===== config.mk =====
export PLATFORM = ihp-sg13g2
export DESIGN_NAME = lsu_ctrl
export DESIGN_NICKNAME = d
export VERILOG_FILES = /design/src/rtl/lsu_ctrl.sv
export SDC_FILE = /design/constraint.sdc
export NUM_CORES = 1
export LEC_CHECK = 0
export ABC_AREA = 1
export BUFFER_PORTS_ARGS = -buffer_cell sg13g2_buf_2
export CORE_MARGIN = 18
export CORE_UTILIZATION = 53
export CTS_CLUSTER_DIAMETER = 50
export DETAILED_ROUTE_END_ITERATION = 10
export PLACE_DENSITY = 0.85
export SYNTH_ARGS = -nofsm -noshare
export SYNTH_HDL_FRONTEND = slang
export SYNTH_SLANG_ARGS = --single-unit

===== constraint.sdc =====
create_clock -name clk -period 1.7 [get_ports clk]
set_clock_uncertainty 0.1 [all_clocks]
set_input_delay 0.34 -clock clk [delete_from_list [all_inputs] [get_ports clk]]
set_output_delay 0.34 -clock clk [all_outputs]
set_load 0.02 [all_outputs]

===== src/rtl/lsu_ctrl.sv =====
// Load/store unit controller: issues a single word-aligned bus transfer for each
// accepted memory op. It lane-aligns store data and extracts and extends load data.
module lsu_ctrl #(
    parameter int BUS_TIMEOUT = 16
) (
    input  logic        clk,
    input  logic        rst,
    input  logic        req_i,
    input  logic [1:0]  mem_rw_i,
    input  logic [1:0]  byte_sel_i,
    input  logic        un_sign_i,
    input  logic [31:0] addr_i,
    input  logic [31:0] wdata_i,
    input  logic [4:0]  rd_waddr_i,
    output logic        stall_o,
    output logic        bus_req_o,
    output logic        bus_we_o,
    output logic [31:0] bus_addr_o,
    output logic [31:0] bus_wdata_o,
    output logic [3:0]  bus_be_o,
    input  logic        bus_ready_i,
    input  logic [31:0] bus_rdata_i,
    output logic        rd_we_o,
    output logic [4:0]  rd_waddr_o,
    output logic [31:0] rd_wdata_o,
    output logic        misalign_o,
    output logic        fault_o
);

    localparam logic [1:0] MEM_DISABLE = 2'b00;
    localparam logic [1:0] MEM_READ    = 2'b01;
    localparam logic [1:0] MEM_WRITE   = 2'b10;
    localparam logic [1:0] SL_BYTE     = 2'b00;
    localparam logic [1:0] SL_HALFWORD = 2'b01;
    localparam logic [1:0] SL_WORD     = 2'b10;
    localparam logic [1:0] SL_NONE     = 2'b11;
    localparam logic       UNSIGNED    = 1'b1;
    localparam logic [7:0] TO_LAST     = 8'(BUS_TIMEOUT - 1);

    typedef enum logic [1:0] {
        S_IDLE,
        S_BUS,
        S_RESP
    } state_t;

    state_t      r_state;
    logic [7:0]  r_cnt;
    logic        r_bus_req;
    logic        r_bus_we;
    logic [31:0] r_bus_addr;
    logic [31:0] r_bus_wdata;
    logic [3:0]  r_bus_be;
    logic        r_rd_we;
    logic [4:0]  r_rd_waddr;
    logic [31:0] r_rd_wdata;

    // Request fields needed after BUS entry to shape the load result.
    logic [1:0]  r_off;
    logic [1:0]  r_size;
    logic        r_unsign;
    logic [4:0]  r_rd;

    logic w_idle;
    logic w_mem_op;
    logic w_aligned;
    logic w_accept;
    logic w_misalign;
    logic w_sel_none;
    logic w_timeout;

    function automatic logic [3:0] lane_be(input logic [1:0] sel, input logic [1:0] off,
                                           input logic we);
        logic [3:0] be;
        be = 4'b1111;
        if (we) begin
            case (sel)
                SL_BYTE:     be = 4'b0001 << off;
                SL_HALFWORD: be = off[1] ? 4'b1100 : 4'b0011;
                default:     be = 4'b1111;
            endcase
        end
        return be;
    endfunction

    function automatic logic [31:0] lane_wdata(input logic [1:0] sel, input logic [31:0] d);
        logic [31:0] w;
        case (sel)
            SL_BYTE:     w = {4{d[7:0]}};
            SL_HALFWORD: w = {2{d[15:0]}};
            default:     w = d;
        endcase
        return w;
    endfunction

    function automatic logic [31:0] load_ext(input logic [1:0] sel, input logic [1:0] off,
                                             input logic uns, input logic [31:0] rdata);
        logic [31:0] sh;
        logic [31:0] r;
        sh = rdata >> {off, 3'b000};
        case (sel)
            SL_BYTE:     r = (uns == UNSIGNED) ? {24'd0, sh[7:0]}  : {{24{sh[7]}}, sh[7:0]};
            SL_HALFWORD: r = (uns == UNSIGNED) ? {16'd0, sh[15:0]} : {{16{sh[15]}}, sh[15:0]};
            default:     r = rdata;
        endcase
        return r;
    endfunction

    assign w_idle     = (r_state == S_IDLE);
    assign w_mem_op   = req_i & (mem_rw_i != MEM_DISABLE);
    assign w_sel_none = w_idle & w_mem_op & (byte_sel_i == SL_NONE);

    always_comb begin
        w_aligned = 1'b1;
        case (byte_sel_i)
            SL_HALFWORD: w_aligned = ~addr_i[0];
            SL_WORD:     w_aligned = (addr_i[1:0] == 2'b00);
            default:     w_aligned = 1'b1;
        endcase
    end

    assign w_accept   = w_idle & w_mem_op & (byte_sel_i != SL_NONE) & w_aligned;
    assign w_misalign = w_idle & w_mem_op & (byte_sel_i != SL_NONE) & ~w_aligned;
    assign w_timeout  = (r_state == S_BUS) & ~bus_ready_i & (r_cnt == TO_LAST);

    // Exception pulses and stall are combinational; rst gates them so reset forces 0.
    assign stall_o    = rst & ((r_state == S_BUS) | w_accept);
    assign misalign_o = rst & w_misalign;
    assign fault_o    = rst & (w_sel_none | w_timeout);

    assign bus_req_o   = r_bus_req;
    assign bus_we_o    = r_bus_we;
    assign bus_addr_o  = r_bus_addr;
    assign bus_wdata_o = r_bus_wdata;
    assign bus_be_o    = r_bus_be;
    assign rd_we_o     = r_rd_we;
    assign rd_waddr_o  = r_rd_waddr;
    assign rd_wdata_o  = r_rd_wdata;

    always_ff @(posedge clk) begin
        if (w_accept) begin
            r_off    <= addr_i[1:0];
            r_size   <= byte_sel_i;
            r_unsign <= un_sign_i;
            r_rd     <= rd_waddr_i;
        end
    end

    always_ff @(posedge clk or negedge rst) begin
        if (!rst) begin
            r_state     <= S_IDLE;
            r_cnt       <= 8'd0;
            r_bus_req   <= 1'b0;
            r_bus_we    <= 1'b0;
            r_bus_addr  <= 32'd0;
            r_bus_wdata <= 32'd0;
            r_bus_be    <= 4'd0;
            r_rd_we     <= 1'b0;
            r_rd_waddr  <= 5'd0;
            r_rd_wdata  <= 32'd0;
        end else begin
            case (r_state)
                S_IDLE: begin
                    if (w_accept) begin
                        r_state     <= S_BUS;
                        r_cnt       <= 8'd0;
                        r_bus_req   <= 1'b1;
                        r_bus_we    <= (mem_rw_i == MEM_WRITE);
                        r_bus_addr  <= {addr_i[31:2], 2'b00};
                        r_bus_be    <= lane_be(byte_sel_i, addr_i[1:0], mem_rw_i == MEM_WRITE);
                        r_bus_wdata <= (mem_rw_i == MEM_WRITE) ? lane_wdata(byte_sel_i, wdata_i)
                                                               : 32'd0;
                    end
                end
                S_BUS: begin
                    if (bus_ready_i || r_cnt == TO_LAST) begin
                        r_bus_req   <= 1'b0;
                        r_bus_we    <= 1'b0;
                        r_bus_addr  <= 32'd0;
                        r_bus_wdata <= 32'd0;
                        r_bus_be    <= 4'd0;
                        r_state     <= S_IDLE;
                        // Ready wins over a simultaneous timeout.
                        if (bus_ready_i && !r_bus_we) begin
                            r_state    <= S_RESP;
                            r_rd_we    <= (r_rd != 5'd0);
                            r_rd_waddr <= r_rd;
                            r_rd_wdata <= load_ext(r_size, r_off, r_unsign, bus_rdata_i);
                        end
                    end else begin
                        r_cnt <= r_cnt + 8'd1;
                    end
                end
                S_RESP: begin
                    r_state    <= S_IDLE;
                    r_rd_we    <= 1'b0;
                    r_rd_waddr <= 5'd0;
                    r_rd_wdata <= 32'd0;
                end
                default: r_state <= S_IDLE;
            endcase
        end
    end

endmodule


# == Word-level counts from Yosys, hierarchy flattened ==
# Index checks and enable logic that the tools add are counted.
# classes
n_eq_ne,13
n_reduce_logical,15
n_mux,38
n_shift,2
n_bitwise,16
add_sub_neg,1
# op_table
operator,count
32-bit one-hot mux with 2 select lines,5
32-bit 2-to-1 mux,8
32-bit by 5-bit right shift with 16-bit output,1
4-bit 2-to-1 mux,4
8-bit 2-to-1 mux,2
4-bit one-hot mux with 2 select lines,2
8-bit one-hot mux with 2 select lines,1
1-bit AND,11
5-bit 2-to-1 mux,2
5-bit one-hot mux with 2 select lines,1
3-bit AND reduction,3
"8-bit by 1-bit adder with 8-bit output, second input constant",1
"2-bit equality test, second input constant",4
"8-bit by 4-bit equality test with 1-bit output, second input constant",1
2-bit zero test,4
1-bit one-hot mux with 2 select lines,4
"2-bit by 1-bit equality test with 1-bit output, second input constant",3
2-bit 2-to-1 mux,3
"2-bit by 1-bit != test with 1-bit output, second input constant",3
2-bit nonzero test,3
1-bit 2-to-1 mux,5
5-bit nonzero test,1
"2-bit != test, second input constant",2
2-bit one-hot mux with 2 select lines,1
other kinds (7),10
# totals
word_cells,99
register_bits,128
inputBits,110
out_inout_bits,111

# == Depth between registers and ports, before layout ==
# Gate-level depths: netlist of the first run.
# logic_depth
depth_word,7
depth_mapped,14
depth_no_buf,9

# == Worst setup path after synthesis of the first run ==
# Ideal clock, no wire load.
# synth_timing
path_kind,input-to-output
start,input byte_sel_i[0]
end,output stall_o
slack_ns,0.166
required_ns,1.260
arrival_ns,1.094
n_path_buf,3
cell_stages,8
cell_sequence,buf_4 nand2_1 inv_1 nor3_1 nand2_1 buf_4 buf_1 a21oi_1
# synth_between
elab_chain_cells,5
elab_cells_between_ends,8
cone_classes,3 x eq/ne; 1 x mux; 4 x bitwise
# synth_rtl
element,line_no,source
"start, declared",10,"input logic [1:0] byte_sel_i,"
2-bit equality test (tied with other cells),114,case (byte_sel_i)
1-bit one-hot mux with 2 select lines / 1-bit AND (equally long branches),"114, 121",
1-bit AND *,121,assign w_accept = w_idle & w_mem_op & (byte_sel_i != SL_NONE) & w_aligned;
1-bit bitwise OR *,126,assign stall_o = rst & ((r_state == S_BUS) | w_accept);
1-bit AND *,126,
"end, declared",15,"output logic stall_o,"
# Mark *: on every way between the ends. The rest lies on a longest branch, timed or not.

# == Worst setup path in the final report of the first run ==
# layout_timing
start,register r_cnt[0]
end,output fault_o
# layout_between
elab_chain_cells,4
# layout_rtl
element,line_no,source
"start, declared",47,logic [7:0] r_cnt;
"start signal, assigned",190,r_cnt <= r_cnt + 8'd1;
8-bit by 4-bit equality test with 1-bit output,123,assign w_timeout = (r_state == S_BUS) & ~bus_ready_i & (r_cnt == TO_LAST);
1-bit AND,123,
1-bit bitwise OR,128,assign fault_o = rst & (w_sel_none | w_timeout);
1-bit AND,128,
"end, declared",27,output logic fault_o
# No other way between the ends.

==> flow_metrics.env, run 1 <==
export IMPL_status="finished with violations"
export IMPL_violations="fanout limit"
export IMPL_clock_tree_buffer_depth=3
export IMPL_r2r_end="bus_addr_o[25]"
export IMPL_max_cap_viol_count=0
export IMPL_grt_max_degree=17
export IMPL_cts_sinks=126
export IMPL_holdPathStages=3
export IMPL_clock_latency_ns=0.36
export IMPL_power_leakage_nw=519.4
export IMPL_drv_fanout=1
export IMPL_r2r_start="r_state[1]"
export IMPL_grt_total_usage=0.1095
export IMPL_port_buffers=218
export IMPL_hold_ws_ns=0.04404
export IMPL_final_cells=1124
export IMPL_clk_pin_slew_ns=0.03
export IMPL_place_gp_congestion=0.6149
export IMPL_synth_cells=803
export IMPL_antenna_found_initial=0
export IMPL_synth_cell_types=28
export IMPL_syn_area_um2=11900
export IMPL_hold_violations=0
export IMPL_fin_nets=1234
export IMPL_yosysMostFrequentCell="nand2_1"
export IMPL_drt_iter0_markers=406
export IMPL_synth_common_cells="296 x nand2_1, 126 x dfrbpq_1, 75 x nand3_1"
export IMPL_diodes=0
export IMPL_wl_per_cell_um=25.15
export IMPL_ir_drop_v=0.03660
export IMPL_grt_pass1_wl_um=43150
export IMPL_drt_total_wl_um=28270
export IMPL_ctsHoldBuffers=0
export IMPL_r2r_cells=11
export IMPL_yosys_warnings=1
export IMPL_synth_seq_cells=126
export IMPL_ios=221
export IMPL_start_util=0.5409
export IMPL_power_density_nw_per_um2=749.3
export IMPL_synth_top_cell_by_area="dfrbpq_1"
export IMPL_hpwl_um=22580
export IMPL_hold_path_class="in -> reg"
export IMPL_drc_errors=0
export IMPL_crit_fanout=4
export IMPL_worstSetupPathType="reg -> out"
export IMPL_die_area_um2=34540
export IMPL_synth_top_area_frac=0.5186
export IMPL_drt_antenna_violating_nets=0
export IMPL_first_pass_iters=4
export IMPL_cts_buffers=49
export IMPL_cp_required_ns=1.26
export IMPL_avgSynthCellArea_um2=14.82
export IMPL_vias=6162
export IMPL_die_h_um=185.9
export IMPL_ys_flop_type="dfrbpq_1"
export IMPL_synth_area_leaders="dfrbpq_1 52%, nand2_1 18%, nand3_1 5.7%, nand2_2 4.0%, o21ai_1 3.9%"
export IMPL_grt_pass1_vias=6440
export IMPL_die_x_um=185.9
export IMPL_worstHoldStart="addr_i[4]"
export IMPL_drive_gt1_frac=0.2998
export IMPL_worstSetupStartpointType="flip-flop"
export IMPL_layout_min_cycle_time_ns=1.631
export IMPL_tightestPinTransition_ns=0.3566
export IMPL_grt_overflow_total=0
export IMPL_tritoncts="built"
export IMPL_rsz0062_at_grt="true"
export IMPL_place_inst=1069
export IMPL_holdPathEnd="bus_addr_o[4]"
export IMPL_slew_headroom=0.8578
export IMPL_taps=0
export IMPL_avgViaCountPerCell=5.482
export IMPL_arrival_ns=1.19
export IMPL_syn_to_final_growth_pct=31.31
export IMPL_rrSetupSlack_ns=0.15
export IMPL_finalSetupViolCount=0
export IMPL_clock_fmax_mhz=613.0
export IMPL_rows=39
export IMPL_cp_end_kind="output pin"
export IMPL_fin_crit_sh=0.9595
export IMPL_maxSlewViolCount=0
export IMPL_cts_max_level=5
export IMPL_coreArea_um2=22010
export IMPL_root_buffer="buf_8"
export IMPL_yosysSeqAreaShare=0.5186
## per-layer routing
layer | vias to the layer above | wire length, µm | track usage
Metal3 | 131 | 13130 | 0.1809
Metal4 | 0 | 730 | 0.0006507
Metal2 | 2752 | 14410 | 0.2654
Metal1 | 3279 | - | -
Metal5 | - | 0 | 0
## layout by cell type, fill, tap and decap left out, drive strengths merged
| cell | Yosys | final |
|---|---|---|
| buf | 49 | 358 |
| nand2b | 10 | 10 |
| nand3b | 1 | 1 |
| a21o | 7 | 7 |
| nand3 | 75 | 75 |
| nor2 | 29 | 29 |
| o21ai | 51 | 51 |
| dfrbpq | 126 | 126 |
| inv | 61 | 63 |
| nor2b | 1 | 1 |
| a21oi | 22 | 22 |
| or3 | 1 | 1 |
| a22oi | 11 | 11 |
| tielo | 1 | 2 |
| mux2 | 10 | 10 |
| xnor2 | 1 | 1 |
| tiehi | 1 | 10 |
| nor3 | 4 | 4 |
| nor4 | 1 | 1 |
| and2 | 1 | 1 |
| nand2 | 340 | 340 |
## registers in the layout, summed over array words and instances, names as in the netlist
name         count
bus_wdata_o     32
rd_wdata_o      32
bus_addr_o      30
r_cnt            8
r_rd             5
rd_waddr_o       5
bus_be_o         4
r_off            2
r_size           2
r_state          2
bus_req_o        1
bus_we_o         1
r_unsign         1
rd_we_o          1
## final cells by class
| cell class | count | area [µm²] |
|---|---|---|
| Clock buffer | 49 | 1504 |
| Multi-Input combinational cell | 565 | 4817 |
| Fill cell | 1036 | 6378 |
| Clock inverter | 2 | 10.89 |
| Sequential cell | 126 | 6173 |
| Tie cell | 12 | 87.09 |
| Timing Repair Buffer | 309 | 2698 |
| Inverter | 61 | 339.3 |
## worst max-delay path by stage
stage | startpoint | slack [ns] | to
after global placement | byte_sel_i[0] | 0.06 | bus_addr_o[29]
after global routing | r_cnt[0] | -0.04 | fault_o
after floorplan | byte_sel_i[0] | 0.17 | stall_o
after detailed placement | byte_sel_i[1] | -0.01 | bus_addr_o[29]
after CTS | r_state[0] | 0.002 | fault_o
final | r_cnt[0] | 0.07 | fault_o
## report_power, final
part	internal, mW	switching [mW]
Combinational	0.922	1.48
Clock	2.79	1.09
Sequential	5.13	0.305
Total	8.84	2.87
## worst max-delay path, stage by stage (launching register included)
cell and delay [ns]:
dfrbpq_1 0.23, nand2_2 0.10, nor3_2 0.11, buf_2 0.11, nand3_1 0.07, a21oi_1 0.09, buf_2 0.12
## timing repair
action,4_1_cts,5_1_grt
gates cloned,0,0
setup buffers,0,5
resized for setup,4,5
setup endpoints to repair,3,3
pin swaps,0,2
## through the flow
step	util	worst slack [ns]	total power, mW	instance area, µm²	TNS [ns]
finish	0.7102	0.06877	11.71	15630	0
global route	0.7102	-0.03602	12.21	15630	-0.03796
CTS	0.7077	0.002214	11.77	15570	0
detailed placement	0.6385	-0.01265	7.852	14050	-0.03096
global placement	0.6385	0.06455	7.784	14050	0
floorplan	-	0.1662	6.898	11980	0
## kinds of logic after synthesis
logic type	synth area share
AOI/OAI and AO/OA	0.07314
xor gates and xnor gates	0.001220
buffers and inverters	0.07790
DFF	0.5186
muxes	0.01524
other	0.001220
and+or+nand+nor	0.3127
No activity file was read; power rests on OpenSTA's default activity.
==> run 2: changes to the inputs <==
ABC_AREA = not set   (was 1)
CORE_UTILIZATION = 52   (was 53)
PLACE_DENSITY = 0.84   (was 0.85)
==> run 2 against run 1 <==
The run still ends with fanout limit unresolved. Sequential power about the same. Total power shrank 2.1%. Routed wire length is 6.9% lower. Hold slack worse by 0.0041 ns. Core utilization is 0.17 points lower. Worst setup slack worse by 0.054 ns. Largest cell class unchanged.
==> flow_metrics.env, run 2 <==
export IMPL_power_leakage_nw=499.3
export IMPL_critPathSlowestCell="dfrbpq_2"
export IMPL_synth_common_cells="126 x dfrbpq_1, 124 x nand2_1, 121 x o21ai_1"
export IMPL_hold_violations=0
export IMPL_drv_fanout=1
export IMPL_place_inst=941
export IMPL_place_gp_congestion=0.5806
export IMPL_antenna_found_initial=0
export IMPL_finalSetupViolCount=0
export IMPL_clock_latency_ns=0.36
export IMPL_synth_top_area_frac=0.5463
export IMPL_grt_max_degree=17
export IMPL_mostFrequentLayoutCells="230 x buf_2, 124 x nand2_1, 124 x dfrbpq_1, 121 x o21ai_1, 80 x inv_1"
export IMPL_drt_antenna_violating_nets=0
export IMPL_worstSetupPathType="reg -> out"
export IMPL_syn_to_final_growth_pct=32.27
export IMPL_drt_total_wl_um=26310
export IMPL_crit_chain="or2_1 -> or2_1 -> buf_2 -> o21ai_1 -> and2_1 -> buf_2"
export IMPL_vias=5676
export IMPL_grt_overflow_total=0
export IMPL_ir_drop_v=0.009925
export IMPL_tightestPinTransition_ns=0.2933
export IMPL_cts_buffers=49
export IMPL_ios=221
export IMPL_avgSynthCellArea_um2=16.62
export IMPL_die_x_um=183.4
export IMPL_synth_area_leaders="dfrbpq_1 55%, o21ai_1 9.7%, nand2_1 8.0%, inv_1 3.8%, a22oi_1 3.7%"
export IMPL_crit_fanout=5
export IMPL_slowest_delay_ns=0.20
export IMPL_place_ws_ns=0.01177
export IMPL_cpLargestDelayFamily="simple AND/OR/NAND/NOR gates"
export IMPL_final_cells=1002
export IMPL_wl_per_cell_um=26.26
export IMPL_ys_flop_type="dfrbpq_1"
export IMPL_dr_wl_metal3_um=11920
export IMPL_cp_end_kind="output pin"
export IMPL_grt_pass1_vias=5865
export IMPL_taps=0
export IMPL_grt_pass1_wl_um=39590
export IMPL_cts_sinks=126
export IMPL_cp_required_ns=1.26
export IMPL_arrival_ns=1.25
export IMPL_fin_nets=1112
export IMPL_avgViaCountPerCell=5.665
export IMPL_layout_setup_ws_ns=0.01487
export IMPL_root_buffer="buf_8"
export IMPL_syn_area_um2=11300
export IMPL_yosys_warnings=1
export IMPL_synth_cells=680
export IMPL_worstSetupStartpointType="flip-flop"
export IMPL_hpwl_um=21170
export IMPL_synth_seq_cells=126
export IMPL_rows=38
export IMPL_final_common_cell="buf_2"
export IMPL_fin_crit_sh=0.9913
export IMPL_violations="fanout limit"
export IMPL_cts_max_level=5
export IMPL_multi_input_area_um2=4039
export IMPL_drt_iter0_markers=310
export IMPL_dr_wl_metal4_um=785
export IMPL_die_h_um=183.4
export IMPL_rsz0062_at_grt="true"
export IMPL_yosysSeqAreaShare=0.5463
export IMPL_drc_errors=0
export IMPL_ctsHoldBuffers=0
export IMPL_yosysMostFrequentCell="dfrbpq_1"
export IMPL_slew_headroom=0.8830
export IMPL_die_area_um2=33640
export IMPL_port_buffers=218
export IMPL_clock_fmax_mhz=593.4
export IMPL_first_pass_iters=6
export IMPL_status="finished with violations"
export IMPL_fill_cells=987
export IMPL_grt_total_usage=0.1031
export IMPL_synth_top_cell_by_area="dfrbpq_1"
export IMPL_worst_path_buf_inv=2
export IMPL_power_density_nw_per_um2=766.9
export IMPL_drive_gt1_frac=0.2904
export IMPL_wl_metal2_um=13550
export IMPL_clk_pin_slew_ns=0.03
export IMPL_synth_cell_types=33
export IMPL_start_util=0.5356
export IMPL_hold_path_class="in -> reg"
export IMPL_clock_tree_buffer_depth=3
export IMPL_maxSlewViolCount=0
export IMPL_layout_min_cycle_time_ns=1.685
export IMPL_diodes=0
export IMPL_max_cap_viol_count=0
export IMPL_utilization=0.7085
export IMPL_coreArea_um2=21100
export IMPL_tritoncts="built"
export IMPL_regArea_um2=6176
-- run 2: changes by cell type after synthesis, moves of 6 or more --
cell | previous run | this run
nor2_1 | 25 | 14
nand3_1 | 75 | 11
nand2_1 | 296 | 124
o21ai_1 | 51 | 121
nand2_2 | 44 | 0
a22oi_1 | 11 | 39
a21oi_1 | 22 | 29
buf_1 | 22 | 28
mux2_1 | 10 | 23
nor2b_1 | 1 | 10
and2_1 | 1 | 9
buf_4 | 14 | 4
inv_1 | 58 | 78
-- run 2: final cells by class --
class	instances	area share
clock inverters	2	0.0007283
repair buffers	311	0.1810
flip-flops and latches	126	0.4132
multi-input cells	424	0.2702
tie cells	12	0.005827
inverters	78	0.02841
clock buffers	49	0.1006
-- run 2: layer usage --
metal,up-vias,share of wire,GRT usage
Metal1,3003,-,-
Metal2,2512,0.51,0.2525
Metal3,151,0.45,0.1688
Metal4,10,0.030,0.0006697
Metal5,-,0.0023,0
-- run 2: worst register-to-register path: cells and delay by family, from the launching register on --
family,cells,stage delay [ns]
AND/OR/NAND/NOR,4,0.47
AO/OA/AOI/OAI,1,0.05
flip-flops,1,0.20
buffers and inverters,6,0.59
-- run 2: what timing repair did --
item / CTS / global route
resized for setup: 2 / 4
setup buffers: 7 / 4
endpoints found under the setup margin: 3 / 11
pin swaps: 3 / 3
-- run 2: power breakdown --
part	switching, mW	internal (mW)
sequential	0.297	5.11
combinational	1.30	0.887
clock	1.08	2.78
-- run 2: logic make-up after synthesis --
family          after synthesis  synth area share
compound gates              200            0.1712
xor+xnor                      5          0.006423
buf+inv                     128           0.09571
flops                       126            0.5463
mux                          24           0.04031
other cells                   2          0.001285
simple gates                195            0.1387
-- run 2: per-stage QoR --
step | hold slack (ns) | area, µm² | setup TNS (ns) | power (mW)
floorplan | 0.1799 | 11370 | 0 | 6.733
global placement | 0.1753 | 13320 | 0 | 7.562
detailed placement | 0.1807 | 13330 | 0 | 7.623
CTS | 0.01690 | 14890 | 0 | 11.51
global route | 0.01087 | 14950 | -0.08066 | 11.93
finish | 0.03991 | 14950 | 0 | 11.46
-- run 2: final timing paths --
kind | end | start | slack [ns] | depth (start not counted)
max in group asynchronous | rd_waddr_o[1] | rst | 0.77 | 4
max | fault_o | r_state[1] | 0.01 | 6
min reg2reg | rd_wdata_o[9] | rd_wdata_o[9] | 0.19 | 2
min in group asynchronous | bus_addr_o[27] | rst | 0.25 | 2
max reg2reg | bus_wdata_o[9] | r_state[1] | 0.16 | 11
min | bus_addr_o[29] | addr_i[29] | 0.04 | 3
==> run 3: changes to the inputs <==
CORE_UTILIZATION = 30   (was 52)
PLACE_DENSITY = 0.54   (was 0.84)
==> run 3 against run 2 <==
The flow still finishes with violations (fanout limit). Global-route usage fell by 3.1 points. Worst setup slack gained 0.017 ns. Design area increased by 0.70%. Sequential share of layout area is 0.28 points lower. Sequential cell count unchanged. Largest power group unchanged. Highest routed layer is now Metal4.
==> flow_metrics.env, run 3 (synthesized netlist as in run 2, its figures left out) <==
export IMPL_drt_iter0_markers=243
export IMPL_mostFrequentLayoutCells="232 x buf_2, 124 x nand2_1, 123 x dfrbpq_1, 121 x o21ai_1, 80 x inv_1"
export IMPL_violations="fanout limit"
export IMPL_avgViaCountPerCell=5.533
export IMPL_grt_max_degree=17
export IMPL_maxSlewViolCount=0
export IMPL_cts_buffers=49
export IMPL_coreArea_um2=37290
export IMPL_rrSetupSlack_ns=0.15
export IMPL_holdPathStages=3
export IMPL_root_buffer="buf_8"
export IMPL_slew_headroom=0.8800
export IMPL_placed_area_um2=13460
export IMPL_clock_fmax_mhz=599.4
export IMPL_tightestPinTransition_ns=0.3010
export IMPL_cp_required_ns=1.26
export IMPL_diodes=0
export IMPL_taps=0
export IMPL_die_area_um2=52940
export IMPL_crit_fanout=5
export IMPL_dr_wl_metal4_um=388
export IMPL_drive_gt1_frac=0.2988
export IMPL_fin_total_pwr_mw=11.52
export IMPL_fin_nets=1114
export IMPL_finalSetupViolCount=0
export IMPL_grt_total_usage=0.07184
export IMPL_drt_total_wl_um=29090
export IMPL_grt_pass1_vias=6046
export IMPL_fin_area_um2=15050
export IMPL_port_buffers=218
export IMPL_power_leakage_nw=1486
export IMPL_worstSetupPathType="reg -> out"
export IMPL_grt_overflow_total=0
export IMPL_power_density_nw_per_um2=765.2
export IMPL_r2r_cells=8
export IMPL_clock_latency_ns=0.36
export IMPL_clk_pin_slew_ns=0.02
export IMPL_rows=51
export IMPL_arrival_ns=1.23
export IMPL_hpwl_um=23650
export IMPL_worstHoldStart="addr_i[31]"
export IMPL_hold_violations=0
export IMPL_worstSetupStartpointType="flip-flop"
export IMPL_syn_to_final_growth_pct=33.21
export IMPL_drt_antenna_violating_nets=0
export IMPL_drc_errors=0
export IMPL_cts_max_level=5
export IMPL_r2r_end="bus_wdata_o[22]"
export IMPL_grt_pass1_wl_um=42770
export IMPL_clock_tree_buffer_depth=3
export IMPL_wl_per_cell_um=28.97
export IMPL_final_cells=1004
export IMPL_ctsHoldBuffers=0
export IMPL_first_pass_iters=4
export IMPL_layout_min_cycle_time_ns=1.668
export IMPL_start_util=0.3030
export IMPL_vias=5555
export IMPL_status="finished with violations"
export IMPL_dr_wl_metal3_um=13780
export IMPL_fin_crit_sh=0.9814
export IMPL_die_h_um=230.1
export IMPL_rsz0062_at_grt="true"
export IMPL_place_gp_congestion=0.5469
export IMPL_utilization=0.4036
export IMPL_antenna_found_initial=0
export IMPL_drv_fanout=1
export IMPL_hold_path_class="in -> reg"
export IMPL_tritoncts="built"
export IMPL_final_common_cell="buf_2"
export IMPL_max_cap_viol_count=0
export IMPL_place_inst=947
export IMPL_holdPathEnd="bus_addr_o[31]"
export IMPL_wl_metal2_um=14920
export IMPL_cp_end_kind="output pin"
export IMPL_die_x_um=230.1
export IMPL_r2r_start="r_state[0]"
export IMPL_fin_setup_tns_ns=0
export IMPL_ir_drop_v=0.01099
export IMPL_cts_sinks=126
export IMPL_ios=221
==> run 3: how the worst max path moves through the flow <==
stage,from,to,slack [ns]
final,r_cnt[0],fault_o,0.03
after global routing,r_cnt[0],fault_o,-0.12
after CTS,r_state[1],fault_o,-0.03
after detailed placement,addr_i[0],bus_wdata_o[23],0.05
after global placement,mem_rw_i[1],bus_wdata_o[9],0.09
after floorplan,byte_sel_i[0],misalign_o,0.18
==> run 3: power by group <==
group	switching, mW	internal [mW]	total [mW]
Sequential	0.305	5.12	5.42
Combinational	1.32	0.901	2.22
Clock	1.09	2.79	3.88
==> run 3: area by class of cell <==
type	count	area (µm²)
inverters	78	424.6
repair buffers	313	2805
flip-flops and latches	126	6178
clock buffers	49	1504
tie cells	12	87.09
clock inverters	2	10.89
fillers	2350	22240
multi-input cells	424	4042
==> run 3: metal layers <==
metal   part of all wire  global-route usage  up-vias
Metal1                 -                   -     2998
Metal4             0.013                   0        0
Metal3              0.47              0.1220       64
Metal5                 0                   0        -
Metal2              0.51              0.1699     2493
==> run 3: repair_timing <==
item                       CTS  global route
pin swaps                    0             3
setup endpoints to repair    3             3
resized for setup            6             4
setup buffers                0             7
==> run 3: critical path, stage by stage, from the launching register on <==
cell	delay, ns
dfrbpq_1	0.22
nand4_1	0.18
nor3_2	0.12
nand2b_1	0.09
o21ai_1	0.05
and2_2	0.13
buf_8	0.08
==> run 3: metrics by stage <==
step                hold slack [ns]  worst slack, ns
finish                      0.03430          0.03168
global route               0.001340          -0.1151
CTS                        0.009860         -0.02558
detailed placement           0.1777          0.05203
global placement             0.1817          0.08520
floorplan                    0.1799           0.1847
